The PDK used here is ASAP7 with modified .lib files: the timing, capacitance and power values were changed, while the .lef, .gds and wire RC files are unchanged. All results below are for the modified .lib, and differ from what the original PDK gives.

**config.mk**
```make
export PLATFORM = asap7
export DESIGN_NAME = op_hcompute_mult_stencil_stage
export DESIGN_NICKNAME = d
export VERILOG_FILES = /design/src/rtl/pointwise_stage_pkg.sv /design/src/rtl/op_hcompute_mult_stencil_stage_affine_domain_counter.sv /design/src/rtl/op_hcompute_mult_stencil_stage.sv
export SDC_FILE = /design/constraint.sdc
export NUM_CORES = 1
export LEC_CHECK = 0
export BC_NLDM_LIB_FILES = /design/modified/asap7sc7p5t_AO_RVT_FF_nldm_211120.lib /design/modified/asap7sc7p5t_INVBUF_RVT_FF_nldm_220122.lib /design/modified/asap7sc7p5t_OA_RVT_FF_nldm_211120.lib /design/modified/asap7sc7p5t_SIMPLE_RVT_FF_nldm_211120.lib /design/modified/asap7sc7p5t_SEQ_RVT_FF_nldm_220123.lib
export BUFFER_PORTS_ARGS = -buffer_cell BUFx2_ASAP7_75t_R
export CAP_MARGIN = 20
export CORE_MARGIN = 2
export CORE_UTILIZATION = 30
export CORNER = BC
export DETAILED_ROUTE_END_ITERATION = 10
export MAX_ROUTING_LAYER = M5
export PLACE_DENSITY = 0.51
export SYNTH_ARGS = -nofsm -noshare
export SYNTH_HDL_FRONTEND = slang
export SYNTH_SLANG_ARGS = --single-unit
```
**constraint.sdc**
```tcl
# times in ps, capacitances in fF
create_clock -name clk -period 200 [get_ports clk]
set_clock_uncertainty 5 [all_clocks]
set_input_delay 30 -clock clk [delete_from_list [all_inputs] [get_ports clk]]
set_output_delay 30 -clock clk [all_outputs]
set_load 2 [all_outputs]
```
**src/rtl/pointwise_stage_pkg.sv**
```systemverilog
// Shared types for the pointwise app compute stage.
// Iteration vars are packed [var][bit]; index 0 is the unused outer var.
package pointwise_stage_pkg;

    localparam int DATA_W        = 16;
    localparam int NUM_CTRL_VARS = 3;

    typedef logic [NUM_CTRL_VARS-1:0][DATA_W-1:0] ctrl_vars_t;

    typedef enum logic [1:0] {
        S_WAIT,
        S_RUN,
        S_DRAIN,
        S_DONE
    } state_e;

endpackage

```
**src/rtl/op_hcompute_mult_stencil_stage_affine_domain_counter.sv**
```systemverilog
// Nested wrap counters walking the 2-D iteration domain.
// ctrl_vars_o[1] is the inner loop, ctrl_vars_o[2] the outer loop.
module affine_domain_counter
    import pointwise_stage_pkg::*;
#(
    parameter int W     = pointwise_stage_pkg::DATA_W,
    parameter int EXT_0 = 64,
    parameter int EXT_1 = 64
) (
    input  logic                              clk,
    input  logic                              rst_n,
    input  logic                              en_i,
    input  logic                              clr_i,
    output logic [NUM_CTRL_VARS-1:0][W-1:0]   ctrl_vars_o,
    output logic                              last_o
);

    logic [W-1:0] x_q, x_d;
    logic [W-1:0] y_q, y_d;
    logic         x_wrap;
    logic         y_wrap;

    assign x_wrap = (x_q == W'(EXT_0 - 1));
    assign y_wrap = (y_q == W'(EXT_1 - 1));
    assign last_o = x_wrap & y_wrap;

    assign ctrl_vars_o = {y_q, x_q, {W{1'b0}}};

    always_comb begin
        x_d = x_q;
        y_d = y_q;
        if (clr_i) begin
            x_d = '0;
            y_d = '0;
        end else if (en_i) begin
            x_d = x_wrap ? '0 : x_q + 1'b1;
            if (x_wrap) begin
                y_d = y_wrap ? '0 : y_q + 1'b1;
            end
        end
    end

    always_ff @(posedge clk or negedge rst_n) begin
        if (!rst_n) begin
            x_q <= '0;
            y_q <= '0;
        end else begin
            x_q <= x_d;
            y_q <= y_d;
        end
    end

endmodule

```
**src/rtl/op_hcompute_mult_stencil_stage.sv**
```systemverilog
// Pointwise multiply stage: schedules upstream reads, scales each pixel
// by a constant through a fixed-latency pipe, and writes downstream.
module op_hcompute_mult_stencil_stage
    import pointwise_stage_pkg::*;
#(
    parameter int DATA_W      = pointwise_stage_pkg::DATA_W,
    parameter int EXT_0       = 64,
    parameter int EXT_1       = 64,
    parameter int START_DELAY = 0,
    parameter int MUL_CONST   = 2,
    parameter int LAT         = 2
) (
    input  logic                                  clk,
    input  logic                                  rst_n,
    input  logic                                  flush,
    output logic                                  rd_ren,
    output logic [NUM_CTRL_VARS-1:0][DATA_W-1:0]  rd_ctrl_vars,
    input  logic [DATA_W-1:0]                     rd_data,
    output logic                                  wr_wen,
    output logic [NUM_CTRL_VARS-1:0][DATA_W-1:0]  wr_ctrl_vars,
    output logic [DATA_W-1:0]                     wr_data,
    output logic                                  done
);

    localparam int DW = (START_DELAY > 0) ? $clog2(START_DELAY + 1) : 1;

    typedef logic [NUM_CTRL_VARS-1:0][DATA_W-1:0] cv_t;

    state_e        state_q, state_d;
    logic [DW-1:0] dly_q, dly_d;
    logic          dom_last;
    logic [DATA_W-1:0] prod;

    logic [LAT-1:0]    vld_q, vld_d;
    logic [DATA_W-1:0] dat_q [LAT];
    cv_t               cv_q  [LAT];

    assign rd_ren = (state_q == S_RUN);
    assign done   = (state_q == S_DONE);
    assign prod   = rd_data * DATA_W'(MUL_CONST);

    affine_domain_counter #(
        .W     (DATA_W),
        .EXT_0 (EXT_0),
        .EXT_1 (EXT_1)
    ) u_dom (
        .clk         (clk),
        .rst_n       (rst_n),
        .en_i        (rd_ren),
        .clr_i       (flush),
        .ctrl_vars_o (rd_ctrl_vars),
        .last_o      (dom_last)
    );

    // DRAIN looks at next-cycle valids so done lands one cycle after last wen
    always_comb begin
        state_d = state_q;
        dly_d   = dly_q;
        unique case (state_q)
            S_WAIT: begin
                if (dly_q == DW'(START_DELAY)) begin
                    state_d = S_RUN;
                end else begin
                    dly_d = dly_q + 1'b1;
                end
            end
            S_RUN: begin
                if (dom_last) begin
                    state_d = S_DRAIN;
                end
            end
            S_DRAIN: begin
                if (~|vld_d) begin
                    state_d = S_DONE;
                end
            end
            S_DONE: begin
                state_d = S_DONE;
            end
            default: begin
                state_d = S_WAIT;
            end
        endcase
        if (flush) begin
            state_d = S_WAIT;
            dly_d   = '0;
        end
    end

    always_comb begin
        vld_d    = '0;
        vld_d[0] = rd_ren & ~flush;
        for (int i = 1; i < LAT; i++) begin
            vld_d[i] = vld_q[i-1] & ~flush;
        end
    end

    always_ff @(posedge clk or negedge rst_n) begin
        if (!rst_n) begin
            state_q <= S_WAIT;
            dly_q   <= '0;
            vld_q   <= '0;
        end else begin
            state_q <= state_d;
            dly_q   <= dly_d;
            vld_q   <= vld_d;
        end
    end

    // Payload only moves with a valid entry, so outputs hold between writes
    always_ff @(posedge clk or negedge rst_n) begin
        if (!rst_n) begin
            for (int i = 0; i < LAT; i++) begin
                dat_q[i] <= '0;
                cv_q[i]  <= '0;
            end
        end else begin
            if (rd_ren) begin
                dat_q[0] <= prod;
                cv_q[0]  <= rd_ctrl_vars;
            end
            for (int i = 1; i < LAT; i++) begin
                if (vld_q[i-1]) begin
                    dat_q[i] <= dat_q[i-1];
                    cv_q[i]  <= cv_q[i-1];
                end
            end
        end
    end

    assign wr_wen       = vld_q[LAT-1];
    assign wr_data      = dat_q[LAT-1];
    assign wr_ctrl_vars = cv_q[LAT-1];

endmodule

```
**asap7_excerpts/config.mk**
```make
# Some lines of asap7/config.mk
# A value set with ?= is a default, which the design's own settings replace.
export DONT_USE_CELLS          = *x1p*_ASAP7* *xp*_ASAP7*
export DONT_USE_CELLS          += SDF* ICG*
export PLACE_DENSITY ?= 0.60
export MIN_ROUTING_LAYER       ?= M2
export MIN_CLK_ROUTING_LAYER   ?= M4
export MAX_ROUTING_LAYER       ?= M7
```
**asap7_excerpts/tech.lef**
```lef
# Some lines of asap7/lef/asap7_tech_1x_201209.lef
LAYER M2
  TYPE ROUTING ;
  DIRECTION HORIZONTAL ;
  WIDTH 0.018 ;
  PITCH 0.045 0.036 ;
END M2
LAYER M3
  TYPE ROUTING ;
  DIRECTION VERTICAL ;
  PITCH 0.036 ;
  WIDTH 0.018 ;
END M3
LAYER M4
  TYPE ROUTING ;
  DIRECTION HORIZONTAL ;
  PITCH 0.048 ;
  WIDTH 0.024 ;
END M4
LAYER M5
  TYPE ROUTING ;
  DIRECTION VERTICAL ;
  PITCH 0.048 ;
  WIDTH 0.024 ;
END M5
LAYER M6
  TYPE ROUTING ;
  DIRECTION HORIZONTAL ;
  PITCH 0.064 ;
  WIDTH 0.032 ;
END M6
LAYER M7
  TYPE ROUTING ;
  DIRECTION VERTICAL ;
  PITCH 0.064 ;
  WIDTH 0.032 ;
  TYPE ROUTING ;
  DIRECTION VERTICAL ;
END M7
# Some lines of asap7/lef/asap7sc7p5t_28_R_1x_220121a.lef
SITE asap7sc7p5t
  CLASS CORE ;
  SIZE 0.054 BY 0.270 ;
END asap7sc7p5t
```
**asap7_excerpts/setRC.tcl**
```tcl
# Some lines of asap7/setRC.tcl
# Resistance in kohm and capacitance in fF, per um of wire. Final timing uses extracted values instead.
set_layer_rc -layer M2 -resistance 4.62311E-02 -capacitance 1.84542E-01
set_layer_rc -layer M3 -resistance 3.63251E-02 -capacitance 1.53955E-01
set_layer_rc -layer M4 -resistance 2.03083E-02 -capacitance 1.89434E-01
set_layer_rc -layer M5 -resistance 1.93005E-02 -capacitance 1.71593E-01
set_layer_rc -layer M6 -resistance 1.18619E-02 -capacitance 1.76146E-01
set_layer_rc -layer M7 -resistance 1.25311E-02 -capacitance 1.47030E-01
set_wire_rc -signal -resistance 3.23151E-02 -capacitance 1.73323E-01
set_wire_rc -clock -resistance 5.13971E-02 -capacitance 1.44549E-01
```
**asap7_excerpts/modified/cells.lib**
```liberty
/* modified .lib: these are not the original PDK's values */
/* An excerpt, not the whole library; the values are the modified ones that the flow read. It holds,
   for a selection of cell families, the type with the most instances after synthesis of run 1. It
   also covers part of the worst setup path after synthesis of run 1. Some of that path's arcs have
   their delay table, with only the index points near the path's slews and loads. The other tables
   are samples, cut to their first index points. Units and nominal conditions, the same in each
   file, are given once. Everything else is left out. */
/* /design/modified/asap7sc7p5t_AO_RVT_FF_nldm_211120.lib (modified) */
library (asap7sc7p5t_AO_RVT_FF_nldm_211120) {
  delay_model : table_lookup;
  capacitive_load_unit (1,ff);
  leakage_power_unit : "1pW";
  time_unit : "1ps";
  voltage_unit : "1V";
  nom_voltage : 0.77;
  lu_table_template (delay_template_7x7_x1) {
    variable_1 : input_net_transition;
    variable_2 : total_output_net_capacitance;
  }
  cell (AO21x1_ASAP7_75t_R) {
    area : 0.08748;
    leakage_power () {
      value : 74.6337;
    }
    pin (Y) {
      direction : output;
      function : "(A1 * A2) + (B)";
      timing () {
        related_pin : "A1";
        timing_sense : positive_unate;
        timing_type : combinational;
        cell_rise (delay_template_7x7_x1) {
          index_1 ("5, 10, 20");
          index_2 ("0.72, 1.44, 2.88");
          values ( \
            "12.1824, 14.4298, 18.4553", \
            "13.0499, 15.3009, 19.321", \
            "14.4861, 16.7783, 20.8412" \
          );
        }
      }
    }
    pin (A1) {
      direction : input;
      capacitance : 0.644808;
    }
    pin (A2) {
      direction : input;
      capacitance : 0.65954;
    }
    pin (B) {
      direction : input;
      capacitance : 0.659842;
    }
  }
}
/* /design/modified/asap7sc7p5t_INVBUF_RVT_FF_nldm_220122.lib (modified) */
library (asap7sc7p5t_INVBUF_RVT_FF_nldm_211120) {
  lu_table_template (delay_template_7x7_x1) {
    variable_1 : input_net_transition;
    variable_2 : total_output_net_capacitance;
  }
  power_lut_template (power_template_7x7_x1) {
    variable_1 : input_transition_time;
    variable_2 : total_output_net_capacitance;
  }
  cell (BUFx2_ASAP7_75t_R) {
    area : 0.0729;
    leakage_power () {
      value : 71.3225;
    }
    pin (Y) {
      direction : output;
      function : "A";
      internal_power () {
        related_pin : "A";
        rise_power (power_template_7x7_x1) {
          index_1 ("5, 10");
          index_2 ("1.44, 2.88");
          values ( \
            "0.187005, 0.195539", \
            "0.181407, 0.188838" \
          );
        }
      }
    }
    pin (A) {
      direction : input;
      capacitance : 0.865563;
    }
  }
  cell (BUFx6f_ASAP7_75t_R) {
    area : 0.1458;
    pin (Y) {
      direction : output;
      function : "A";
      timing () {
        related_pin : "A";
        timing_sense : positive_unate;
        timing_type : combinational;
        cell_fall (delay_template_7x7_x1) {
          index_1 ("10, 20");
          index_2 ("5.76, 11.52, 23.04");
          values ( \
            "17.0819, 20.2293, 25.7607", \
            "20.6166, 23.7063, 29.2346" \
          );
        }
      }
    }
    pin (A) {
      direction : input;
      capacitance : 1.99974;
    }
  }
  cell (INVx1_ASAP7_75t_R) {
    area : 0.04374;
    leakage_power () {
      value : 15.0035;
    }
    pin (Y) {
      direction : output;
      function : "!A";
      timing () {
        related_pin : "A";
        timing_sense : negative_unate;
        timing_type : combinational;
        cell_rise (delay_template_7x7_x1) {
          index_1 ("5, 10");
          index_2 ("0.72, 1.44, 2.88");
          values ( \
            "6.48656, 8.95298, 13.7826", \
            "8.33247, 11.0532, 15.8611" \
          );
        }
      }
    }
    pin (A) {
      direction : input;
      capacitance : 1.01874;
    }
  }
}
/* /design/modified/asap7sc7p5t_OA_RVT_FF_nldm_211120.lib (modified) */
library (asap7sc7p5t_OA_RVT_FF_nldm_211120) {
  lu_table_template (delay_template_7x7_x1) {
    variable_1 : input_net_transition;
    variable_2 : total_output_net_capacitance;
  }
  power_lut_template (power_template_7x7_x1) {
    variable_1 : input_transition_time;
    variable_2 : total_output_net_capacitance;
  }
  cell (OA21x2_ASAP7_75t_R) {
    area : 0.10206;
    leakage_power () {
      value : 76.9554;
    }
    pin (Y) {
      direction : output;
      function : "(A1 * B) + (A2 * B)";
      timing () {
        related_pin : "A1";
        timing_sense : positive_unate;
        timing_type : combinational;
        cell_rise (delay_template_7x7_x1) {
          index_1 ("5, 10");
          index_2 ("1.44, 2.88");
          values ( \
            "11.9929, 13.9333", \
            "13.1135, 15.0544" \
          );
        }
      }
      internal_power () {
        related_pin : "B";
        when : "(!A1 * A2)";
        rise_power (power_template_7x7_x1) {
          index_1 ("5, 10");
          index_2 ("1.44, 2.88, 5.76");
          values ( \
            "0.134871, 0.141113, 0.148068", \
            "0.131206, 0.137033, 0.144358" \
          );
        }
      }
    }
    pin (A1) {
      direction : input;
      capacitance : 0.618357;
    }
    pin (A2) {
      direction : input;
      capacitance : 0.64849;
    }
    pin (B) {
      direction : input;
      capacitance : 0.636321;
    }
  }
}
/* /design/modified/asap7sc7p5t_SIMPLE_RVT_FF_nldm_211120.lib (modified) */
library (asap7sc7p5t_SIMPLE_RVT_FF_nldm_250407) {
  lu_table_template (delay_template_7x7) {
    variable_1 : input_net_transition;
    variable_2 : total_output_net_capacitance;
  }
  cell (AND2x4_ASAP7_75t_R) {
    area : 0.1458;
    pin (Y) {
      direction : output;
      function : "(A * B)";
      timing () {
        related_pin : "B";
        timing_sense : positive_unate;
        timing_type : combinational;
        cell_rise (delay_template_7x7) {
          index_1 ("10, 20, 40, 80");
          index_2 ("2.88, 5.76");
          values ( \
            "11.9399, 13.8588", \
            "13.9251, 15.8553", \
            "16.5054, 18.4626", \
            "19.8674, 21.8434" \
          );
        }
      }
    }
    pin (A) {
      direction : input;
      capacitance : 1.66987;
    }
    pin (B) {
      direction : input;
      capacitance : 1.6092;
    }
  }
  cell (AND3x1_ASAP7_75t_R) {
    area : 0.08748;
    cell_leakage_power : 39.979;
    leakage_power () {
      value : 39.979;
    }
    pin (Y) {
      direction : output;
      function : "(A * B * C)";
    }
    pin (A) {
      direction : input;
      capacitance : 0.966917;
    }
    pin (B) {
      direction : input;
      capacitance : 0.906422;
    }
    pin (C) {
      direction : input;
      capacitance : 0.955217;
    }
  }
  cell (NAND2x1_ASAP7_75t_R) {
    area : 0.08748;
    cell_leakage_power : 59.1485;
    leakage_power () {
      value : 59.1485;
    }
    pin (Y) {
      direction : output;
      function : "(!A) + (!B)";
      timing () {
        related_pin : "A";
        timing_sense : negative_unate;
        timing_type : combinational;
        cell_rise (delay_template_7x7) {
          index_1 ("5, 10");
          index_2 ("0.72, 1.44, 2.88");
          values ( \
            "10.2365, 12.8795, 18.0171", \
            "12.4001, 15.0588, 20.2314" \
          );
        }
      }
    }
    pin (A) {
      direction : input;
      capacitance : 1.19767;
    }
    pin (B) {
      direction : input;
      capacitance : 1.19941;
    }
  }
  cell (NOR2x1_ASAP7_75t_R) {
    area : 0.08748;
    cell_leakage_power : 44.9554;
    leakage_power () {
      value : 44.9554;
    }
    pin (Y) {
      direction : output;
      function : "(!A * !B)";
      timing () {
        related_pin : "A";
        timing_sense : negative_unate;
        timing_type : combinational;
        cell_rise (delay_template_7x7) {
          index_1 ("5, 10, 20");
          index_2 ("0.72, 1.44");
          values ( \
            "9.67885, 12.3736", \
            "11.4174, 14.1981", \
            "13.6572, 16.9726" \
          );
        }
      }
    }
    pin (A) {
      direction : input;
      capacitance : 1.26375;
    }
    pin (B) {
      direction : input;
      capacitance : 1.28086;
    }
  }
  cell (OR3x1_ASAP7_75t_R) {
    area : 0.08748;
    cell_leakage_power : 37.1314;
    leakage_power () {
      value : 37.1314;
    }
    pin (Y) {
      direction : output;
      function : "(A) + (B) + (C)";
    }
    pin (A) {
      direction : input;
      capacitance : 0.725601;
    }
    pin (B) {
      direction : input;
      capacitance : 0.680638;
    }
    pin (C) {
      direction : input;
      capacitance : 0.717357;
    }
  }
  cell (OR4x1_ASAP7_75t_R) {
    area : 0.10206;
    pin (Y) {
      direction : output;
      function : "(A) + (B) + (C) + (D)";
      timing () {
        related_pin : "D";
        timing_sense : positive_unate;
        timing_type : combinational;
        cell_fall (delay_template_7x7) {
          index_1 ("10, 20");
          index_2 ("2.88, 5.76, 11.52");
          values ( \
            "28.434, 35.0892, 46.9478", \
            "29.7057, 36.3488, 48.2206" \
          );
        }
      }
    }
    pin (A) {
      direction : input;
      capacitance : 0.729192;
    }
    pin (B) {
      direction : input;
      capacitance : 0.681146;
    }
    pin (C) {
      direction : input;
      capacitance : 0.679691;
    }
    pin (D) {
      direction : input;
      capacitance : 0.699792;
    }
  }
  cell (TIEHIx1_ASAP7_75t_R) {
    area : 0.04374;
    cell_leakage_power : 0.709174;
    leakage_power () {
      value : 0.709174;
    }
    pin (H) {
      direction : output;
      function : "1";
    }
  }
  cell (XNOR2x1_ASAP7_75t_R) {
    area : 0.17496;
    pin (Y) {
      direction : output;
      function : "(A * B) + (!A * !B)";
      timing () {
        related_pin : "B";
        timing_sense : non_unate;
        timing_type : combinational;
        cell_rise (delay_template_7x7) {
          index_1 ("5, 10, 20");
          index_2 ("0.72, 1.44, 2.88");
          values ( \
            "6.96528, 8.76983, 12.2678", \
            "8.08867, 9.88218, 13.3854", \
            "9.74891, 11.8425, 15.6073" \
          );
        }
      }
    }
    pin (A) {
      direction : input;
      capacitance : 2.10153;
    }
    pin (B) {
      direction : input;
      capacitance : 2.12405;
    }
  }
  cell (XNOR2x2_ASAP7_75t_R) {
    area : 0.16038;
    cell_leakage_power : 125.036;
    leakage_power () {
      value : 125.036;
    }
    pin (Y) {
      direction : output;
      function : "(A * B) + (!A * !B)";
    }
    pin (A) {
      direction : input;
      capacitance : 1.3528;
    }
    pin (B) {
      direction : input;
      capacitance : 1.26792;
    }
  }
}
/* /design/modified/asap7sc7p5t_SEQ_RVT_FF_nldm_220123.lib (modified) */
library (asap7sc7p5t_SEQ_RVT_FF_nldm_220123) {
  lu_table_template (delay_template_7x7) {
    variable_1 : input_net_transition;
    variable_2 : total_output_net_capacitance;
  }
  power_lut_template (passive_power_template_7x1) {
    variable_1 : input_transition_time;
  }
  cell (DFFASRHQNx1_ASAP7_75t_R) {
    area : 0.37908;
    leakage_power () {
      value : 167.79;
    }
    pin (QN) {
      direction : output;
      function : "IQN";
      timing () {
        related_pin : "CLK";
        timing_sense : non_unate;
        timing_type : rising_edge;
        cell_fall (delay_template_7x7) {
          index_1 ("5, 10");
          index_2 ("2.88, 5.76");
          values ( \
            "37.8728, 45.6758", \
            "39.1185, 46.9192" \
          );
        }
      }
    }
    pin (CLK) {
      direction : input;
      capacitance : 0.714476;
      internal_power () {
        when : "(!D * !RESETN * !SETN * !QN)";
        rise_power (passive_power_template_7x1) {
          index_1 ("5, 10, 20");
          values ( \
            "0.27429, 0.270321, 0.266477" \
          );
        }
      }
    }
    pin (D) {
      direction : input;
      capacitance : 0.885269;
    }
    pin (RESETN) {
      direction : input;
      capacitance : 1.14013;
    }
    pin (SETN) {
      direction : input;
      capacitance : 1.65353;
    }
    ff (IQN,IQNN) {
      clear : "!SETN";
      clocked_on : "CLK";
      next_state : "!D";
      preset : "!RESETN";
    }
  }
}
```
The following results are with the modified .lib, not the original.
Word level (Yosys, flattened, before mapping)
Cells that the tools add are included.
Word-level totals
  register bits after elaboration: 131
  input port bits: 19
  output and inout bits: 115
  word-level logic and storage cells: 48
Cells by class
  add/subtract/negate cells: 3
  eq/ne operators: 8
  multiplexer cells: 15
  bitwise operators: 4
  reduce and logical (&&, ||, !) cells: 7
Operators with widths (count)
  two-way mux 16 bit: 7
  adder 16 x 1 -> 16 bit, second input constant: 2
  equality test 16 x 6 -> 1 bit, second input constant: 2
  two-way mux 2 bit: 4
  case mux 2 bit (4 select lines): 1
  inequality test 3 bit, second input constant: 2
  nonzero test 2 bit: 3
  equality test 2 bit, second input constant: 2
  AND 1 bit: 3
  two-way mux 1 bit: 3
  inequality test 3 x 2 -> 1 bit, second input constant: 1
  AND reduction 3 bit: 1
  equality test 2 x 1 -> 1 bit, second input constant: 1
  zero test 2 bit: 1
  AND reduction 2 bit: 1
  OR reduction 2 bit: 1
  adder 1 bit, second input constant: 1
  NOT 1 bit: 1

Longest topological paths before layout
Gate-level depths: netlist of run 1.
  depth after elaboration: 6
  depth in mapped cells: 6
  depth with buffers taken out: 5

Modules after synthesis
Synthesis of run 1 repeated with hierarchy kept, for this count alone.
Unflattened totals
  cells, all modules: 827
  area total of the unflattened synthesis: 115.080 um^2
Modules (own cells, without submodules)
  op_hcompute_mult_stencil_stage: times used 1, cells an instance 622, area an instance 87.305 um^2, seq. area each 49.280 um^2
  affine_domain_counter: times used 1, cells an instance 205, area an instance 27.775 um^2, seq. area each 12.131 um^2

Worst setup path after synthesis of run 1
OpenSTA, ideal clock, no wires.
  path type: register to register
  from: reg u_dom.x_q[1]
  to: reg u_dom.y_q[2]
  setup time: 11.7 ps
  data arrival time: 180.2 ps
  data required time: 183.3 ps
  path slack: 3.1 ps
  stages on the path, launching flop included: 7
  path buffers: 1
  period minus slack after synthesis: 196.9 ps
  cells stage by stage: DFFASRHQNx1 -> OR4x2 -> OR4x2 -> BUFx6f -> OR4x1 -> XNOR2x1 -> AND2x4
On the way
  cells in the longest elaborated chain, start to end: 3
Ends and longest elaborated chain
  from (decl): line op_hcompute_mult_stencil_stage_affine_domain_counter.sv:18  | logic [W-1:0] x_q, x_d;
  from (signal assigned): line op_hcompute_mult_stencil_stage_affine_domain_counter.sv:45  | x_q <= '0;
  from (signal assigned): line op_hcompute_mult_stencil_stage_affine_domain_counter.sv:48  | x_q <= x_d;
  equality test 16 x 6 -> 1 bit: line op_hcompute_mult_stencil_stage_affine_domain_counter.sv:23  | assign x_wrap = (x_q == W'(EXT_0 - 1));
  nonzero test 2 bit (no line)
  AND reduction 2 bit (no line)
  to (signal assigned): line op_hcompute_mult_stencil_stage_affine_domain_counter.sv:49  | y_q <= y_d;
  to (decl): line op_hcompute_mult_stencil_stage_affine_domain_counter.sv:19  | logic [W-1:0] y_q, y_d;
No other way between the ends.
A chain may end at the register's enable or synchronous reset.

Final worst setup path of run 1
  from: reg state_q[0]
  to: out done
On the way
  cells in the longest elaborated chain, start to end: 1
Ends and longest elaborated chain
  from (decl): line op_hcompute_mult_stencil_stage.sv:29  | state_e state_q, state_d;
  from (signal assigned): line op_hcompute_mult_stencil_stage.sv:104  | state_q <= state_d;
  equality test 2 bit: line op_hcompute_mult_stencil_stage.sv:39  | assign done = (state_q == S_DONE);
  to (decl): line op_hcompute_mult_stencil_stage.sv:22  | output logic done
No other way between the ends.

The excerpt's cells in the synthesized netlist of run 1
Cells by type
  DFFASRHQNx1: count 130, total area 49.280 um^2
  INVx1: count 129, total area 5.642 um^2
  BUFx2: count 108, total area 7.873 um^2
  OA21x2: count 80, total area 8.165 um^2
  NAND2x1: count 58, total area 5.074 um^2
  OR3x1: count 45, total area 3.937 um^2
  AND3x1: count 36, total area 3.149 um^2
  AO21x1: count 16, total area 1.400 um^2
  OR4x1: count 13, total area 1.327 um^2
  XNOR2x2: count 8, total area 1.283 um^2
  XNOR2x1: count 6, total area 1.050 um^2
  NOR2x1: count 2, total area 0.175 um^2
  AND2x4: count 1, total area 0.146 um^2
  BUFx6f: count 1, total area 0.146 um^2
  TIEHIx1: count 1, total area 0.044 um^2
  types not in the excerpt (15): count 51, total area 5.190 um^2
  total: count 685, total area 93.881 um^2

Cell delays on the worst setup path before layout of run 1
OpenSTA, ideal clock, no wires.
Start of the path
  path type: register to register
  launch clock arrival: 0.0 ps
Arcs
  DFFASRHQNx1: timing arc CLK->QN, edges rise->fall, slew at the input 0.0 ps, fanout 5, load 4.22 fF, arc delay 40.3 ps, output arrival 40.3 ps
  OR4x2: timing arc B->Y, edges fall->fall, slew at the input 26.9 ps, fanout 6, load 4.11 fF, arc delay 33.6 ps, output arrival 73.9 ps
  OR4x2: timing arc D->Y, edges fall->fall, slew at the input 16.1 ps, fanout 4, load 3.73 fF, arc delay 32.0 ps, output arrival 105.9 ps
  BUFx6f: timing arc A->Y, edges fall->fall, slew at the input 15.3 ps, fanout 10, load 7.88 fF, arc delay 20.1 ps, output arrival 126.0 ps
  OR4x1: timing arc D->Y, edges fall->fall, slew at the input 11.7 ps, fanout 2, load 3.20 fF, arc delay 29.4 ps, output arrival 155.4 ps
  XNOR2x1: timing arc B->Y, edges fall->rise, slew at the input 18.7 ps, fanout 1, load 1.61 fF, arc delay 12.0 ps, output arrival 167.4 ps
  AND2x4: timing arc B->Y, edges rise->rise, slew at the input 21.2 ps, fanout 1, load 0.89 fF, arc delay 12.7 ps, output arrival 180.2 ps
At the end point
  data arrival time: 180.2 ps
  data required time: 183.3 ps
  path slack: 3.1 ps

The following results are with the modified .lib, not the original.
==> results of run 1 <==
==> worst min-delay path by stage <==
stage                              to         from  cells after the start  slack, ps
final                       dat_q[25]   rd_data[8]                      6          6
after global placement     wr_data[3]   wr_data[3]                      2         37
after detailed placement  wr_data[11]  wr_data[11]                      2         38
after global routing        dat_q[25]   rd_data[8]                      6          2
after CTS                   dat_q[29]  rd_data[12]                      6          2
after floorplan              cv_q[64]        rst_n                      0         11
==> worst max-delay path: stages (launching register included) <==
cell         delay (ps)
DFFASRHQNx1          41
BUFx3                23
BUFx6f               17
NOR2x2               10
BUFx3                16
==> final cells by class <==
type / instances / area, um^2
tie: 163 / 7.13
timing repair buffer: 259 / 21.8
sequential: 130 / 49.3
tap: 128 / 3.73
clock inverter: 6 / 0.467
clock buffer: 25 / 4.94
fill: 1642 / 179
inverter: 132 / 6.42
multi-input combinational: 313 / 31.1
==> state kept, by name (all words and copies together), names as in the netlist <==
signal and count:
cv_q 32, dat_q 15, state_q 2, u_dom.x_q 16
u_dom.y_q 16, vld_q 2, wr_ctrl_vars 32, wr_data 15
==> cell usage after synthesis, types with 2 or more instances <==
cell and number:
OR4x2 2, OR4x1 13, OAI21x1 6, OR5x1 9, DFFASRHQNx1 130, NAND2x1 58
AO21x1 16, AND4x1 3, OR3x1 45, BUFx2 108, AND3x1 36, XNOR2x1 6
INVx1 129, AND2x2 16, XNOR2x2 8, NOR2x1 2, INVx2 2, OR2x2 4
OA21x2 80, AOI21x1 2
==> routing by layer <==
metal / up-vias / global-route usage / part of all wire
M5: 0 / 0.0207 / 0.043
M3: 272 / 0.109 / 0.47
M7: - / - / 0
M2: 3615 / 0.124 / 0.40
M6: 0 / - / 0
M4: 96 / 0.0231 / 0.080
M1: 2567 / - / -
==> per-stage QoR <==
stage,area [um^2],setup WS [ps],instances
2_1_floorplan,101,3.11,846
3_3_place_gp,108,2.13,1001
3_5_place_dp,108,1.92,1001
4_1_cts,122,-38.8,1128
5_1_grt,125,-36.7,1156
6_report,125,-29.4,1156
==> what timing repair did <==
action                                  CTS  global route
endpoints found under the setup margin   51            56
endpoints found under the hold margin    51             0
gates resized for setup                  78            17
hold buffers                             52             0
setup buffers                            42            30
gates cloned                              3             1
pin swaps                                 6             6
==> power by group <==
group          internal (mW)  switching (mW)  total (mW)
logic                  0.169           0.273       0.441
registers              0.681          0.0620       0.743
clock network          0.595           0.550        1.15
==> cell families (layout without fill, tap and decap cells) <==
kind of cell    Yosys count  count (layout)  share of synthesized area
compound gates          104             104                      0.112
xor+xnor                 14              14                     0.0248
buf+inv                 242             422                      0.149
flops                   130             130                      0.525
other cells               2             163                   0.000932
simple gates            193             195                      0.189
==> summary.md, run 1 <==
| Metric | Value |
|---|---|
| Area contributors post-synth | DFFASRHQNx1, OA21x2, BUFx2, INVx1, NAND2x1 |
| Critical Path AT | 194 ps |
| Distinct cells, synth | 30 |
| Worst Setup End Kind | primary output |
| Vias in the first global route | 6008 |
| Hold_ws | 5.67 ps |
| Final Cycle Share | 1.15 |
| FFs w/ async S/R, synth | 1.00 |
| Clock sink total | 130 |
| GR Util All Layers | 0.0734 |
| Slew margin rel. | 0.523 |
| Root buf cell | BUFx4 |
| Global-route wire length before repair | 3370 um |
| Worst endpoint required time | 165 ps |
| Synth top area share | 0.525 |
| Max Buffers Root-to-Sink | 2 |
| Vias | 6550 |
| WL final | 2210 um |
| Synthesis Warnings | 1 |
| Die area | 470 um^2 |
| Antenna-violating nets left | 0 |
| Gpl congestion | 0.573 |
| Failing checks | setup timing |
| Largest net degree at the start of global routing | 55 |
| Worst-skew pair later-pin latency | 85 ps |
| DRT Pass-1 Iters | 3 |
| Clock transition at path regs | 17 ps |
| Area grow syn2layout | 33.0% |
| Max FO, Critical Path | 2 |
| Mapped Avg Cell Area | 0.137 um^2 |
| CP endpoint | done |
| Setup-failing EPs final | 19 |
| Status | finished, violations left |
| CTS tree | built |
| #FFs+latches synth | 130 |
| Max-cap violation count | 0 |
| Fmax | 4.36 GHz |
| Post-route minimum period | 229 ps |
| Reg2reg setup slack | -6 ps |
| Hold Path Class | input pin to flop |
| Largest area contributor in the netlist | DFFASRHQNx1 |
| WL per Instance | 1.91 um |
| M3 wire length | 1040 um |
| Final hold violations | 0 |
| Max-slew violations | 0 |
| Sequential area share after synthesis | 0.525 |
| Core area | 304 um^2 |
| RSZ-0062 raised after global routing | yes |
| Syn Std Cell Area | 93.9 um^2 |
| Sum Neg Setup Slack | -149 ps |
| Nets@finish | 1035 |
| DRC | 0 |
| Worst-case reg-to-reg path depth | 6 |
| M2 wire length | 895 um |
| Antenna Cells | 0 |
| DRT iter0 DRCs | 120 |
| Final worst slack | -29.4 ps |
| Fin util | 0.411 |
| Initial core utilization | 0.309 |
| Htree depth | 4 |
| Slew at the pin closest to its max-slew limit | 153 ps |
| Die Span Y | 21.7 um |
| VDD IR max | 7.62 mV |
| Reg2reg end | u_dom.y_q[14] |
| Worst Setup Start Kind | flop |
| M4 WL | 176 um |
| CP startpoint | state_q[0] |
| Vias per inst | 5.67 |
| Share of cells above drive strength 1 | 0.433 |
| Std-Cell Rows | 64 |
| LEAKAGE | 52.5 nW |
| Cts bufs inserted | 17 |
| DP HPWL | 1550 um |
| R2r startpoint | state_q[0] |
| Die Wd | 21.7 um |
| Power, Total | 2.33 mW |
| Top_reg_cell synth | DFFASRHQNx1 |
| Commonest non-fill, non-tap cell in the layout | BUFx3 |
| GRT Residual Overflow | 0 |
| Num ports | 134 |
| Pwr Density | 18700 nW/um^2 |
| Commonest cells after routing, fill and taps aside | BUFx3, DFFASRHQNx1, TIEHIx1, BUFx2, INVx1 |
| IO Port Bufs | 99 |
| Post-synthesis instance total | 685 |
| Crit Path Class | flop to primary output |
(Power assumes the default switching activity.)
==> run 2, diff against run 1 <==
ABC_AREA = 1   (was unset)
The following results are with the modified .lib, not the original.
==> run 2 against run 1 <==
  * The run still ends with setup timing unresolved
  * Largest power group unchanged
  * Die area up 0.47%
  * Critical path depth unchanged
  * Worst hold slack worse by 0.20 ps
==> summary.md, run 2 <==
| Metric | Value |
|---|---|
| Max FO, Critical Path | 2 |
| Final Cycle Share | 1.11 |
| Vias in the first global route | 5999 |
| Commonest non-fill, non-tap cell in the layout | BUFx2 |
| LEAKAGE | 52.6 nW |
| Max-slew violations | 0 |
| WL per Instance | 1.92 um |
| Sw Ratio | 0.424 |
| Slew at the pin closest to its max-slew limit | 112 ps |
| DRT Pass-1 Iters | 4 |
| FFs w/ async S/R, synth | 1.00 |
| Largest family of logic cells by synthesized area | simple AND/OR/NAND/NOR gates |
| Synth top area share | 0.522 |
| Worst Setup Start Kind | flop |
| Die Wd | 21.7 um |
| IO Port Bufs | 99 |
| Power, Total | 2.81 mW |
| DP HPWL | 1520 um |
| RSZ-0062 raised after global routing | yes |
| Vias per inst | 5.75 |
| GR Util All Layers | 0.0740 |
| WL final | 2200 um |
| Crit Path Class | flop to primary output |
| Initial core utilization | 0.305 |
| Antenna-violating nets left | 0 |
| Commonest cells after routing, fill and taps aside | BUFx2, DFFASRHQNx1, TIEHIx1, AO21x1, BUFx3 |
| Slew margin rel. | 0.649 |
| Final worst slack | -21.8 ps |
| XOR/XNOR share of the synthesized area | 0.00849 |
| Placed Area | 107 um^2 |
| M2 wire length | 864 um |
| Global-route wire length before repair | 3380 um |
| M3 wire length | 1060 um |
| Core area | 310 um^2 |
| CTS tree | built |
| Top cells by count, synth | DFFASRHQNx1, NOR2x1, AO21x1 |
| Largest area contributor in the netlist | DFFASRHQNx1 |
| Fill cells | 1613 |
| Largest net degree at the start of global routing | 51 |
| Num ports | 134 |
| Area contributors post-synth | DFFASRHQNx1, NOR2x1, AO21x1, BUFx2, INVx1 |
| Top_reg_cell synth | DFFASRHQNx1 |
| Worst endpoint required time | 165 ps |
| Clock sink total | 130 |
| Setup-failing EPs final | 40 |
| Cts bufs inserted | 17 |
| Std-Cell Rows | 65 |
| Final hold violations | 0 |
| Compound-Gate Fraction of Synth Area | 0.153 |
| VDD IR max | 7.58 mV |
| Vias | 6575 |
| Syn Std Cell Area | 94.4 um^2 |
| Sequential area share after synthesis | 0.522 |
| Nets@finish | 1020 |
| Htree depth | 4 |
| Antenna Cells | 0 |
| Area grow syn2layout | 32.5% |
| Sequential power share | 0.301 |
| Power share of the combinational group | 0.279 |
| DRT iter0 DRCs | 126 |
| Worst-skew pair later-pin latency | 86 ps |
| Post-route minimum period | 222 ps |
| Hold Path Class | input pin to async pin |
| Die area | 473 um^2 |
| Root buf cell | BUFx4 |
| Clock transition at path regs | 16 ps |
| Setup Slack @ Placement | 3.49 ps |
| Area share of and/or/nand/nor cells after synthesis | 0.185 |
| Finished Cell Area | 125 um^2 |
| Gpl congestion | 0.600 |
| Share of cells above drive strength 1 | 0.360 |
| #FFs+latches synth | 130 |
| Mapped Avg Cell Area | 0.138 um^2 |
| DRC | 0 |
| Status | finished, violations left |
| Clock power frac | 0.420 |
| Worst Setup End Kind | primary output |
| Max Buffers Root-to-Sink | 2 |
| Post-synthesis instance total | 684 |
| Critical Path AT | 187 ps |
| Adder-cell share of the synthesized area | 0 |
| Switching pwr | 1.19 mW |
| M4 WL | 173 um |
| Top-count cell post-synth | DFFASRHQNx1 |
| Failing checks | setup timing |
| Synthesis Warnings | 1 |
| Reg2reg setup slack | -16 ps |
| Sum Neg Setup Slack | -322 ps |
| GRT Residual Overflow | 0 |
| Fmax | 4.51 GHz |
| Hold_ws | 5.47 ps |
| Distinct cells, synth | 30 |
| Internal power | 1.62 mW |
| Max-cap violation count | 0 |
| Die Span Y | 21.7 um |
| Pwr Density | 22500 nW/um^2 |
==> run 2: cell count changes in the layout (fill, tap and decap cells not counted), sizes merged, moves of 7 or more <==
cell,before,now
NOR2,2,109
NAND2,59,15
XNOR2,14,1
BUF,284,271
OR5,9,0
AO21,16,103
OAI21,6,19
OR3,46,2
AND3,36,28
OA21,80,12
INV,138,101
OAI22,0,7
==> run 2: routing by layer <==
metal	part of all wire	vias up	global-route usage
M3	0.48	306	0.115
M5	0.045	0	0.0199
M6	0	0	-
M7	0	-	-
M2	0.39	3614	0.120
M1	-	2557	-
M4	0.079	98	0.0232
==> run 2: repair_timing <==
| item | CTS | global route |
|---|---|---|
| endpoints found under the setup margin | 35 | 67 |
| hold buffers | 66 | 0 |
| gates cloned | 3 | 0 |
| gates resized for setup | 65 | 31 |
| setup buffers | 50 | 8 |
| endpoints found under the hold margin | 57 | 0 |
| pin swaps | 2 | 0 |
==> run 2: metrics by stage <==
| stage | util | std cells |
|---|---|---|
| floorplan | - | 845 |
| global placement | 0.346 | 989 |
| detailed placement | 0.346 | 989 |
| CTS | 0.398 | 1138 |
| global route | 0.404 | 1144 |
| finish | 0.404 | 1144 |
==> run 2: final timing paths <==
path | start | endpoint | depth (start not counted)
worst max-delay path | state_q[0] | rd_ren | 4
worst min-delay path | rst_n | cv_q[68] | 4
max in group asynchronous | rst_n | cv_q[95] | 4
min in group clk | flush | u_dom.x_q[5] | 5
worst min register to register | u_dom.x_q[3] | u_dom.x_q[3] | 1
worst max register to register | state_q[0] | u_dom.y_q[1] | 8
==> run 2: cell type report <==
| cell class | instances | area, um^2 | share of cell area |
|---|---|---|---|
| Sequential cell | 130 | 49.3 | 0.394 |
| Multi-Input combinational cell | 349 | 33.5 | 0.268 |
| Timing Repair Buffer | 244 | 21.0 | 0.168 |
| Tie cell | 163 | 7.13 | 0.0570 |
| Clock buffer | 27 | 5.25 | 0.0419 |
| Inverter | 96 | 4.77 | 0.0381 |
| Tap cell | 130 | 3.79 | 0.0303 |
| Clock inverter | 5 | 0.394 | 0.00315 |
==> run 2: cell families (layout without fill, tap and decap cells) <==
| family | after synthesis | in the layout |
|---|---|---|
| flip-flops | 130 | 130 |
| other | 2 | 163 |
| XOR/XNOR | 5 | 5 |
| buffers and inverters | 203 | 372 |
| AO/OA/AOI/OAI | 149 | 149 |
| AND/OR/NAND/NOR | 195 | 195 |
==> run 2: power by group through the flow <==
| stage | clock, mW | combinational, mW | sequential, mW |
|---|---|---|---|
| 2_1_floorplan | 0 | 0.570 | 0.842 |
| 3_3_place_gp | 0 | 0.661 | 0.848 |
| 3_5_place_dp | 0 | 0.664 | 0.847 |
| 4_1_cts | 1.20 | 0.758 | 0.830 |
| 5_1_grt | 1.23 | 0.834 | 0.855 |
| 6_report | 1.18 | 0.784 | 0.847 |
==> run 2: critical path, cell delays in order, from the launching register on <==
cell and delay, ps:
DFFASRHQNx1 43, INVx3 14, AND2x4 14, BUFx12f 14, BUFx6f 14
==> run 3, diff against run 2 <==
CORE_MARGIN = unset   (was 2)
The following results are with the modified .lib, not the original.
==> run 3 against run 2 <==
  * The flow still finishes with violations (setup timing)
  * Core utilization fell by 0.12 points
  * First-iteration DRC count rose by 12%
  * Critical path depth did not move
  * Non-clock buffer count rose by 13
  * Sequential power fell by 2%
  * Highest routed layer unchanged
==> summary.md, run 3 (synthesis gave the netlist of run 2 again) <==
| Metric | Value |
|---|---|
| Status | finished, violations left |
| Failing checks | setup timing |
| Fill cells | 1611 |
| Antenna Cells | 0 |
| Worst endpoint required time | 165 ps |
| Sw Ratio | 0.437 |
| Final Cycle Share | 1.12 |
| Std-Cell Rows | 65 |
| Hold Path Class | input pin to flop |
| Worst-skew pair later-pin latency | 86 ps |
| Pwr Density | 21700 nW/um^2 |
| GRT Residual Overflow | 0 |
| Antenna-violating nets left | 0 |
| DP HPWL | 1410 um |
| Vias in the first global route | 6130 |
| Crit Path Class | flop to primary output |
| Worst Setup Start Kind | flop |
| Cts bufs inserted | 17 |
| DRT Pass-1 Iters | 4 |
| Num ports | 134 |
| Global-route wire length before repair | 3230 um |
| Max-cap violation count | 0 |
| Die Wd | 19.7 um |
| RSZ-0062 raised after global routing | yes |
| Setup-failing EPs final | 58 |
| Slew margin rel. | 0.603 |
| DRT iter0 DRCs | 141 |
| Critical Path AT | 188 ps |
| Power, Total | 2.71 mW |
| Switching pwr | 1.19 mW |
| Vias | 6610 |
| Commonest non-fill, non-tap cell in the layout | BUFx2 |
| Area grow syn2layout | 32.5% |
| Nets@finish | 1033 |
| GR Util All Layers | 0.0865 |
| Share of cells above drive strength 1 | 0.358 |
| Worst Setup End Kind | primary output |
| Post-route minimum period | 223 ps |
| Slew at the pin closest to its max-slew limit | 127 ps |
| VDD IR max | 7.52 mV |
| WL final | 2080 um |
| Gpl congestion | 0.555 |
| Htree depth | 4 |
| Clock transition at path regs | 17 ps |
| Die area | 390 um^2 |
| Max Buffers Root-to-Sink | 2 |
| Core area | 311 um^2 |
| IO Port Bufs | 99 |
| Initial core utilization | 0.304 |
| Max FO, Critical Path | 3 |
| Commonest cells after routing, fill and taps aside | BUFx2, DFFASRHQNx1, TIEHIx1, NOR2x1, BUFx3 |
| Internal power | 1.53 mW |
| Die Span Y | 19.7 um |
| Clock power frac | 0.420 |
| Power share of the combinational group | 0.275 |
| Clock sink total | 130 |
| Vias per inst | 5.71 |
| Sequential power share | 0.305 |
| Max-slew violations | 0 |
| LEAKAGE | 52.8 nW |
| Final worst slack | -23.1 ps |
| Fmax | 4.48 GHz |
| Hold_ws | 6.48 ps |
| DRC | 0 |
| Root buf cell | BUFx4 |
| Largest net degree at the start of global routing | 73 |
| Final hold violations | 0 |
| CTS tree | built |
| WL per Instance | 1.80 um |
## run 3: cell count changes in the layout (fill, tap and decap cells not counted), sizes merged
cell  delta
BUF      +8
INV      +5
## run 3: metrics by stage
stage	std cells	instance area, um^2	setup TNS, ps	setup slack (ps)	util
floorplan	845	101	0	12.4	-
CTS	1139	123	-308	-25.3	0.396
detailed placement	996	108	0	9.30	0.347
finish	1157	125	-354	-23.1	0.403
global route	1157	125	-839	-31.1	0.403
global placement	996	108	0	10.6	0.347
## run 3: metal layers
layer	part of all wire	routed length (um)	GRT usage
M2	0.40	842	0.152
M3	0.48	999	0.130
M4	0.073	153	0.0210
M5	0.042	88	0.0226
M6	0	0	-
M7	0	0	-
## run 3: power by group through the flow
| stage | Clock (mW) | Combinational (mW) | Sequential [mW] |
|---|---|---|---|
| detailed placement | 0 | 0.680 | 0.848 |
| global route | 1.19 | 0.794 | 0.837 |
| floorplan | 0 | 0.570 | 0.842 |
| finish | 1.14 | 0.746 | 0.828 |
| global placement | 0 | 0.678 | 0.847 |
| CTS | 1.16 | 0.746 | 0.830 |
## run 3: worst max-delay path, cell delays in order, from the launching register on
cell         delay, ps
DFFASRHQNx1         44
INVx3               14
AND2x4              14
BUFx12f             15
BUFx6f              14
## run 3: cell type report
cell class                      instances  area [um^2]  share of cell area
Clock buffer                           22         4.42              0.0353
Clock inverter                         10        0.846             0.00676
Inverter                               96         4.77              0.0381
Multi-Input combinational cell        349         32.9               0.263
Sequential cell                       130         49.3               0.394
Tap cell                              130         3.79              0.0303
Tie cell                              163         7.13              0.0570
Timing Repair Buffer                  257         22.0               0.176
## run 3: worst paths after layout
| kind | slack [ps] | from | end | cells after the start |
|---|---|---|---|---|
| min in group asynchronous | 8 | rst_n | wr_data[3] | 4 |
| max in group asynchronous | 121 | rst_n | u_dom.y_q[3] | 4 |
| worst min register to register | 41 | cv_q[81] | wr_ctrl_vars[33] | 2 |
| worst min-delay path | 6 | flush | u_dom.x_q[5] | 5 |
| worst max register to register | -11 | state_q[0] | dat_q[25] | 7 |
| worst max-delay path | -23 | state_q[0] | rd_ren | 4 |
## run 3: repair_timing
item / in CTS / in global routing
endpoints found under the hold margin: 59 / 0
hold buffers: 66 / 0
gates cloned: 0 / 2
gates resized for setup: 65 / 14
pin swaps: 2 / 0
setup buffers: 50 / 16
setup endpoints to repair: 34 / 83
